`src/rtl/alarm_pkg.sv`:
```
// Shared types and mode constants for the alarm controller.
package alarm_pkg;

  typedef enum logic [1:0] {
    IDLE   = 2'd0,
    RING   = 2'd1,
    SNOOZE = 2'd2
  } alarm_state_e;

  localparam logic [2:0] MODE_RUN       = 3'd0;
  localparam logic [2:0] MODE_SET_H     = 3'd1;
  localparam logic [2:0] MODE_SET_M     = 3'd2;
  localparam logic [2:0] MODE_SET_S     = 3'd3;
  localparam logic [2:0] MODE_STOPWATCH = 3'd4;
  localparam logic [2:0] MODE_ALM_M     = 3'd5;
  localparam logic [2:0] MODE_ALM_H     = 3'd6;

  // True while the user is editing the running time.
  function automatic logic is_setting(input logic [2:0] mode);
    return (mode == MODE_SET_H) || (mode == MODE_SET_M) || (mode == MODE_SET_S);
  endfunction

endpackage

```
`src/rtl/alarm_ctrl_edge.sv`:
```
// One-cycle pulse on the rising edge of a level input sampled on clk1hz.
module edge_rise (
  input  logic clk1hz,
  input  logic rst_n,
  input  logic d,
  output logic pulse
);

  logic d_q;

  always_ff @(posedge clk1hz or negedge rst_n) begin
    if (!rst_n) begin
      d_q <= 1'b0;
    end else begin
      d_q <= d;
    end
  end

  assign pulse = d & ~d_q;

endmodule

```
`src/rtl/alarm_ctrl.sv`:
```
// Alarm buzzer FSM (idle/ring/snooze) with stop/snooze buttons and an hourly chime.
module alarm_ctrl
  import alarm_pkg::*;
#(
  parameter int unsigned RING_LEN   = 60,
  parameter int unsigned SNOOZE_LEN = 300,
  parameter int unsigned MAX_SNOOZE = 3,
  parameter int unsigned CHIME_LEN  = 3
) (
  input  logic       clk1hz,
  input  logic       rst_n,
  input  logic [7:0] hour,
  input  logic [7:0] min,
  input  logic [7:0] sec,
  input  logic [7:0] ahour,
  input  logic [7:0] amin,
  input  logic [2:0] state,
  input  logic       alarm_on,
  input  logic       stop,
  input  logic       snooze,
  output logic       ringing,
  output logic       buzzer,
  output logic       snoozing,
  output logic [1:0] snooze_cnt,
  output logic       chime
);

  localparam int unsigned TMax = (RING_LEN > SNOOZE_LEN) ? RING_LEN : SNOOZE_LEN;
  localparam int unsigned TW   = $clog2(TMax);

  localparam logic [TW-1:0] RingLast   = TW'(RING_LEN - 1);
  localparam logic [TW-1:0] SnoozeLast = TW'(SNOOZE_LEN - 1);
  localparam logic [1:0]    SnoozeMax  = 2'(MAX_SNOOZE);
  localparam logic [7:0]    ChimeSecs  = 8'(CHIME_LEN);

  alarm_state_e  fsm_q, fsm_d;
  logic [TW-1:0] ring_tmr_q, ring_tmr_d;
  logic [TW-1:0] snz_tmr_q, snz_tmr_d;
  logic [1:0]    cnt_q, cnt_d;
  logic          buzzer_q, buzzer_d;
  logic          ringing_q, snoozing_q, chime_q, chime_d;
  logic          stop_p, snooze_p, match, quit;

  edge_rise u_stop_edge (
    .clk1hz (clk1hz),
    .rst_n  (rst_n),
    .d      (stop),
    .pulse  (stop_p)
  );

  edge_rise u_snooze_edge (
    .clk1hz (clk1hz),
    .rst_n  (rst_n),
    .d      (snooze),
    .pulse  (snooze_p)
  );

  assign match = alarm_on && (hour == ahour) && (min == amin) && (sec == 8'd0) &&
                 !is_setting(state);
  assign quit  = !alarm_on || stop_p;

  always_comb begin
    fsm_d      = fsm_q;
    ring_tmr_d = ring_tmr_q;
    snz_tmr_d  = snz_tmr_q;
    cnt_d      = cnt_q;
    buzzer_d   = 1'b0;
    unique case (fsm_q)
      IDLE: begin
        cnt_d = 2'd0;
        if (match) begin
          fsm_d      = RING;
          ring_tmr_d = '0;
          buzzer_d   = 1'b1;
        end
      end
      RING: begin
        if (quit) begin
          fsm_d = IDLE;
          cnt_d = 2'd0;
        end else if (snooze_p && (cnt_q < SnoozeMax)) begin
          fsm_d     = SNOOZE;
          cnt_d     = cnt_q + 2'd1;
          snz_tmr_d = '0;
        end else if (ring_tmr_q == RingLast) begin
          fsm_d = IDLE;
          cnt_d = 2'd0;
        end else begin
          ring_tmr_d = ring_tmr_q + TW'(1);
          buzzer_d   = ~buzzer_q;
        end
      end
      SNOOZE: begin
        if (quit) begin
          fsm_d = IDLE;
          cnt_d = 2'd0;
        end else if (snz_tmr_q == SnoozeLast) begin
          fsm_d      = RING;
          ring_tmr_d = '0;
          buzzer_d   = 1'b1;
        end else begin
          snz_tmr_d = snz_tmr_q + TW'(1);
        end
      end
      default: begin
        fsm_d = IDLE;
        cnt_d = 2'd0;
      end
    endcase
    // The chime yields to the buzzer whenever the alarm is about to ring.
    chime_d = (min == 8'd0) && (sec < ChimeSecs) && !is_setting(state) && (fsm_d != RING);
  end

  always_ff @(posedge clk1hz or negedge rst_n) begin
    if (!rst_n) begin
      fsm_q      <= IDLE;
      ring_tmr_q <= '0;
      snz_tmr_q  <= '0;
      cnt_q      <= 2'd0;
      buzzer_q   <= 1'b0;
      ringing_q  <= 1'b0;
      snoozing_q <= 1'b0;
      chime_q    <= 1'b0;
    end else begin
      fsm_q      <= fsm_d;
      ring_tmr_q <= ring_tmr_d;
      snz_tmr_q  <= snz_tmr_d;
      cnt_q      <= cnt_d;
      buzzer_q   <= buzzer_d;
      ringing_q  <= (fsm_d == RING);
      snoozing_q <= (fsm_d == SNOOZE);
      chime_q    <= chime_d;
    end
  end

  assign ringing    = ringing_q;
  assign buzzer     = buzzer_q;
  assign snoozing   = snoozing_q;
  assign snooze_cnt = cnt_q;
  assign chime      = chime_q;

endmodule

```
`config.mk`:
```
export PLATFORM = ihp-sg13g2
export DESIGN_NAME = alarm_ctrl
export DESIGN_NICKNAME = d
export VERILOG_FILES = /design/src/rtl/alarm_pkg.sv /design/src/rtl/alarm_ctrl_edge.sv /design/src/rtl/alarm_ctrl.sv
export SDC_FILE = /design/constraint.sdc
export NUM_CORES = 1
export LEC_CHECK = 0
export BUFFER_PORTS_ARGS = -buffer_cell sg13g2_buf_2
export CAP_MARGIN = 40
export CORE_UTILIZATION = 52
export CTS_CLUSTER_SIZE = 5
export DETAILED_ROUTE_END_ITERATION = 10
export GPL_TIMING_DRIVEN = 0
export PLACE_DENSITY = 0.82
export SLEW_MARGIN = 20
export SYNTH_ARGS = -nofsm -noshare
export SYNTH_HDL_FRONTEND = slang
export SYNTH_SLANG_ARGS = --single-unit
```
`constraint.sdc`:
```
create_clock -name clk1hz -period 1.3 [get_ports clk1hz]
set_clock_uncertainty 0.05 [all_clocks]
set_input_delay 0 -clock clk1hz [delete_from_list [all_inputs] [get_ports clk1hz]]
set_output_delay 0 -clock clk1hz [all_outputs]
set_load 0.02 [all_outputs]
```
==> metrics.md, run 1 <==
| Metric | Value |
|---|---|
| Status | finished with violations |
| Failing checks | setup timing |
| Clock Sinks | 26 |
| WHS Endpoint | chime |
| Pin slew with the least headroom to its limit | 247.3 ps |
| Switching power | 218.8 uW |
| Clock power share | 20.8% |
| CTS tree | built |
| CTS max path bufs | 2 |
| Initial Util | 53.29% |
| Tap Count | 0 |
| Gate Count Post-Synth | 175 |
| Routability congestion estimate | 0.5951 |
| Syn Area/Cell | 15.96 um^2 |
| F_max | 755.8 MHz |
| Final hold violation count | 0 |
| Boundary Pins | 54 |
| Final net count | 324 |
| Reg2reg end | ring_tmr_q[3] |
| Gr ovfl total | 0 |
| Vias in the first global route | 1584 |
| Final ANT Viol Nets | 0 |
| Proportion of layout cells with a drive suffix above 1 | 31.88% |
| Die width | 108.3 um |
| Dpl hpwl | 4.479 mm |
| WL final | 6.518 mm |
| Maxcap violations | 0 |
| CP startpoint kind | flip-flop |
| RR Startpoint | ring_tmr_q[0] |
| Initial antenna violation count | 0 |
| Final worst slack | -23.02 ps |
| Fill cells | 224 |
| Flop2flop setup slack | -20 ps |
| Hold_sp | state[0] |
| Cell area after synthesis | 0.002792 mm^2 |
| Total Power | 1.508 mW |
| Critical path fanouts, max | 4 |
| First-pass GRT wire length | 9.763 mm |
| Kind of critical path | flip-flop to flip-flop |
| Placed cells | 237 |
| RSZ-0062 raised after global routing | true |
| Static leakage | 116.0 nW |
| Final setup fails | 2 |
| Post-Syn Nets | 223 |
| Relative max-transition margin | 90.14% |
| FP Rows | 19 |
| Core Area | 0.005240 mm^2 |
| Internal | 1.290 mW |
| Synthesis-to-layout area growth | 38.14% |
| Total number of vias | 1547 |
| Worst IR Drop VDD | 0.002917 V |
| CTS root buf | buf_4 |
| Largest net degree at the start of global routing | 9 |
| Data required, critical path | 1320 ps |
| Num CTS Buffers | 5 |
| PwrDens | 391.0 mW/mm^2 |
| Sequential-to-total area share from yosys stat | 45.61% |
| Avg Vias per Cell | 5.605 |
| Seq cells post-synth | 26 |
| Synth cell types | 29 |
| Endpoint class of the critical path | flip-flop |
| Tmin final | 1323 ps |
| DRC viols | 0 |
| All-Layer GR Usage | 7.511% |
| Combinational Power Share | 8.2% |
| Final period util | 101.8% |
| Clk Latency, worst-skew pair | 200 ps |
| Seq pwr share | 71.0% |
| Worst Hold Depth | 4 |
| Die ar. | 0.01172 mm^2 |
| Worst path arrival time | 1340 ps |
| Routed wire per std cell | 23.62 um |
| DR iter-0 viols | 149 |
| Pins over their fanout limit | 0 |
| Final Util | 73.62% |
| Port Buf Inserts | 53 |
| Hold/Removal Path Class | input port to flip-flop |
| H-tree depth | 2 |
| Drt first pass iters | 4 |
| FF-to-FF path depth | 9 |
| Clock slew at reported path FFs | 50 ps |
| Final Max Tran Viols | 0 |
| Diode count | 0 |
| Warnings from Yosys | 1 |
| Die height | 108.3 um |
| Final non-filler cell total | 276 |
| Sw frac | 14.50% |
-- per-stage QoR --
stage               worst slack (ps)  hold WS (ps)  TNS (ps)  instance area (um^2)
floorplan                      153.6        -17.77         0                  2792
global placement               55.04         49.28         0                  3273
detailed placement            -129.9         50.58     -1258                  3339
CTS                            6.046         16.98         0                  3698
global route                  -67.51         12.27    -368.0                  3857
finish                        -23.02         20.69    -28.73                  3857
-- critical path: stages, from the launching register on --
cell and delay [ps]:
dfrbpq_2 210, nand3b_1 120, buf_2 110, nor4_2 160, nor3_2 90, a221oi_1 110
buf_4 150, buf_8 80, a21oi_2 30, o21ai_1 100
-- flip-flops by register name (all words and copies together), names as in the netlist --
register           cells
buzzer                 1
chime                  1
fsm_q                  2
ring_tmr_q             9
snooze_cnt             2
snz_tmr_q              9
u_snooze_edge.d_q      1
u_stop_edge.d_q        1
-- power by group through the flow --
stage               sequential, mW  clock (mW)  combinational [mW]
floorplan                     1.08           0              0.0324
global placement              1.08           0              0.0977
detailed placement            1.08           0               0.104
CTS                           1.07       0.321               0.120
global route                  1.07       0.353               0.132
finish                        1.07       0.314               0.123
-- Yosys cell counts (all sizes together) --
cell	number	area, um^2
nor4	6	108.9
a21oi	9	81.65
and4	1	14.52
mux2	1	18.14
nand2	14	101.6
inv	9	50.80
and3	4	50.80
nor3	7	70.76
a22oi	1	10.85
buf	4	45.36
nand3	7	63.50
xnor2	22	319.3
o21ai	12	108.9
nand2b	6	54.43
and2	2	18.14
xor2	1	14.52
nor2b	7	70.76
a221oi	1	14.52
nand4	5	54.43
or2	1	9.072
nand3b	5	63.50
nor2	24	174.2
dfrbpq	26	1274
-- cells by family (layout without fill, tap and decap cells) --
family	Yosys count	after routing	synth area share (%)
AND/OR/NAND/NOR	89	89	30.60
flip-flops	26	26	45.61
AO/OA/AOI/OAI	23	23	7.731
buffers and inverters	13	114	3.444
multiplexers	1	1	0.6498
XOR/XNOR	23	23	11.96
-- layer usage --
layer / track usage, % / part of all wire [%] / routed length, um / vias up
Metal5: 0 / 0.061 / 4 / -
Metal4: 0.4472 / 4.2 / 273 / 4
Metal3: 12.25 / 46 / 2986 / 41
Metal2: 18.17 / 50 / 3252 / 686
Metal1: - / - / - / 816
-- layout by cell type (no fill, tap or decap), types with 9 or more instances in the layout --
cell type       n
nor2_1         24
buf_4           9
xnor2_1        22
buf_1          26
dfrbpq_2        9
inv_1          10
nand2_1        14
dfrbpq_1       17
o21ai_1        12
dlygate4sd3_1  10
buf_2          56
-- area by class of cell --
cell class                 instances  area (um^2)  area share [%]
timing repair buffer              94        941.7           24.41
sequential                        26         1290           33.44
clock inverter                     2        10.89          0.2822
clock buffer                       5        72.58           1.881
multi-input combinational        136         1442           37.39
inverter                           9        54.43           1.411
buffer                             4        45.36           1.176
-- worst max path at each step --
stage,cells after the start,to,from
2_1_floorplan,7,snz_tmr_q[8],fsm_q[0]
3_3_place_gp,7,chime,ring_tmr_q[0]
3_5_place_dp,8,chime,ring_tmr_q[0]
4_1_cts,8,chime,ring_tmr_q[5]
5_1_grt,10,ring_tmr_q[6],stop
6_report,9,ring_tmr_q[3],ring_tmr_q[0]
-- repair_timing --
item,CTS,global route
setup endpoints to repair,18,17
resized for setup,6,20
setup buffers,14,11
hold buffers,10,0
pin swaps,3,9
hold endpoints to repair,3,0
Power figures use the tool's default switching activity.
==> run 2, diff against run 1 <==
--- a/config.mk
+++ b/config.mk
@@ -7,11 +7,12 @@
 export LEC_CHECK = 0
 export BUFFER_PORTS_ARGS = -buffer_cell sg13g2_buf_2
 export CAP_MARGIN = 40
-export CORE_UTILIZATION = 52
+export CORE_ASPECT_RATIO = 1.5
+export CORE_UTILIZATION = 47
 export CTS_CLUSTER_SIZE = 5
 export DETAILED_ROUTE_END_ITERATION = 10
 export GPL_TIMING_DRIVEN = 0
-export PLACE_DENSITY = 0.82
+export PLACE_DENSITY = 0.75
 export SLEW_MARGIN = 20
 export SYNTH_ARGS = -nofsm -noshare
 export SYNTH_HDL_FRONTEND = slang
==> run 2 against run 1 <==
Effect of this change:
- the flow still finishes with violations (setup timing)
- sequential share of layout area grew 0.37 points
- highest routed layer is now Metal4
- register-to-register slack improved by 20 ps
- die area up 8.1%
- first-iteration DRC count decreased by 30%
- critical endpoint is now ring_tmr_q[8]
- largest cell class unchanged
- final cell count is 1.4% lower
- utilization down 6.2 points
==> metrics.md, run 2 (synthesis gave the netlist of run 1 again) <==
| Metric | Value |
|---|---|
| Reg2reg end | ring_tmr_q[8] |
| Final Hold Slack | 21.72 ps (+1.032 ps) |
| Routed wire per std cell | 23.74 um (+0.51%) |
| Flop2flop setup slack | -1 ps (+20 ps) |
| Die height | 129.4 um (+20%) |
| CP endpoint | ring_tmr_q[8] |
| Setup TNS | -1.020 ps (+27.71 ps) |
| Vias in the first global route | 1492 (-5.8%) |
| CTS tree | built |
| Pre-CTS setup slack | -201.8 ps (-71.91 ps) |
| Proportion of layout cells with a drive suffix above 1 | 31.62% (-0.27 points) |
| Drt first pass iters | 4 (unchanged) |
| Worst IR Drop VDD | 0.005695 V (+95%) |
| Kind of critical path | flip-flop to flip-flop |
| Final Max Tran Viols | 0 (unchanged) |
| Num CTS Buffers | 5 (unchanged) |
| Clk Latency, worst-skew pair | 200 ps (about the same) |
| Final hold violation count | 0 (unchanged) |
| Total Power | 1.506 mW (-0.19%) |
| Synthesis-to-layout area growth | 36.65% |
| Avg Vias per Cell | 5.676 (+1.3%) |
| Relative max-transition margin | 90.68% (+0.54 points) |
| Tap Count | 0 (unchanged) |
| Gr ovfl total | 0 (unchanged) |
| Initial Util | 49.33% (-4.0 points) |
| Die ar. | 0.01267 mm^2 (+8.1%) |
| Worst path arrival time | 1320 ps (-20 ps) |
| Final net count | 320 (-1.2%) |
| Maxcap violations | 0 (unchanged) |
| F_max | 768.6 MHz (+1.7%) |
| CP startpoint kind | flip-flop |
| H-tree depth | 2 (unchanged) |
| All-Layer GR Usage | 7.386% (-0.12 points) |
| Die width | 97.94 um (-9.6%) |
| FP Rows | 24 (+5) |
| RSZ-0062 raised after global routing | true |
| Boundary Pins | 54 (unchanged) |
| CTS max path bufs | 2 (unchanged) |
| Critical path fanouts, max | 4 (unchanged) |
| Most frequent cells in the layout | 56 x buf_2, 24 x nor2_1, 23 x buf_1, 22 x xnor2_1, 17 x dfrbpq_1 |
| Final Util | 67.40% (-6.2 points) |
| Routability congestion estimate | 0.5803 (-2.5%) |
| Initial antenna violation count | 0 (unchanged) |
| Critical path launch point | ring_tmr_q[1] |
| Data required, critical path | 1320 ps (about the same) |
| Dpl hpwl | 4.813 mm (+7.5%) |
| Total number of vias | 1544 (-0.19%) |
| Core Area | 0.005661 mm^2 (+8.0%) |
| First-pass GRT wire length | 9.871 mm (+1.1%) |
| Diode count | 0 (unchanged) |
| Pin slew with the least headroom to its limit | 233.7 ps (-13.59 ps) |
| Tmin final | 1301 ps (-22.00 ps) |
| Pins over their fanout limit | 0 (unchanged) |
| Commonest non-fill, non-tap cell in the layout | buf_2 |
| WL final | 6.456 mm (-0.95%) |
| Biggest regs | ring_tmr_q (9), snz_tmr_q (9) |
| DR iter-0 viols | 105 (-30%) |
| Hold/Removal Path Class | input port to flip-flop |
| Final setup fails | 1 (-1) |
| Final worst slack | -1.020 ps (+22.00 ps) |
| Final ANT Viol Nets | 0 (unchanged) |
| Status | finished with violations |
| RR Startpoint | ring_tmr_q[1] |
| Final period util | 100.1% (-1.7 points) |
| CTS root buf | buf_4 |
| PwrDens | 394.6 mW/mm^2 (+0.90%) |
| DRC viols | 0 (unchanged) |
| Port Buf Inserts | 53 (unchanged) |
| FF-to-FF path depth | 8 (-1) |
| Static leakage | 139.4 nW (+20%) |
| Clock Sinks | 26 (unchanged) |
| Failing checks | setup timing |
| Clock slew at reported path FFs | 50 ps (about the same) |
| Endpoint class of the critical path | flip-flop |
| Largest net degree at the start of global routing | 9 (unchanged) |
## run 2: routing by layer
metal	track usage, %	up-vias	wire [um]
Metal5	0	-	0
Metal2	19.02	693	3297
Metal4	0.2803	0	300
Metal1	-	807	-
Metal3	11.31	44	2858
## run 2: final cells by class
cell class	count	area (um^2)
sequential	26	1290
multi-input combinational	136	1441
buffer	4	45.36
timing repair buffer	90	905.4
clock inverter	2	10.89
fill	276	1845
inverter	9	50.80
clock buffer	5	72.58
## run 2: stage by stage
| step | cells | instance area, um^2 |
|---|---|---|
| final | 272 | 3816 |
| after global routing | 272 | 3816 |
| after CTS | 257 | 3625 |
| after detailed placement | 236 | 3331 |
| after global placement | 228 | 3273 |
| after floorplan | 175 | 2792 |
## run 2: how the worst min path moves through the flow
stage | from | to | slack, ps | depth (start not counted)
after detailed placement | snooze | u_snooze_edge.d_q | 50 | 1
after global routing | min[3] | chime | 10 | 4
after floorplan | snooze | u_snooze_edge.d_q | -20 | 0
after global placement | stop | u_stop_edge.d_q | 50 | 1
final | min[3] | chime | 20 | 4
after CTS | min[3] | chime | 2 | 4
## run 2: worst max-delay path, cell delays in order, from the launching register on
cell and delay, ps:
dfrbpq_2 210, nand3b_1 140, nor4_2 200, nor3_2 80, a221oi_1 120, buf_4 150, buf_1 100, o21ai_1 80
o21ai_1 40
## run 2: what timing repair did
| action | CTS | global route |
|---|---|---|
| hold buffers | 10 | 0 |
| hold endpoints to repair | 3 | 0 |
| resized for setup | 8 | 15 |
| pin swaps | 3 | 15 |
| endpoints found under the setup margin | 19 | 20 |
| setup buffers | 4 | 15 |
## run 2: report_power, final
group          internal, mW  switching (mW)
clock network         0.147           0.167
registers              1.07        0.000489
logic                0.0729          0.0483
total                  1.29           0.215
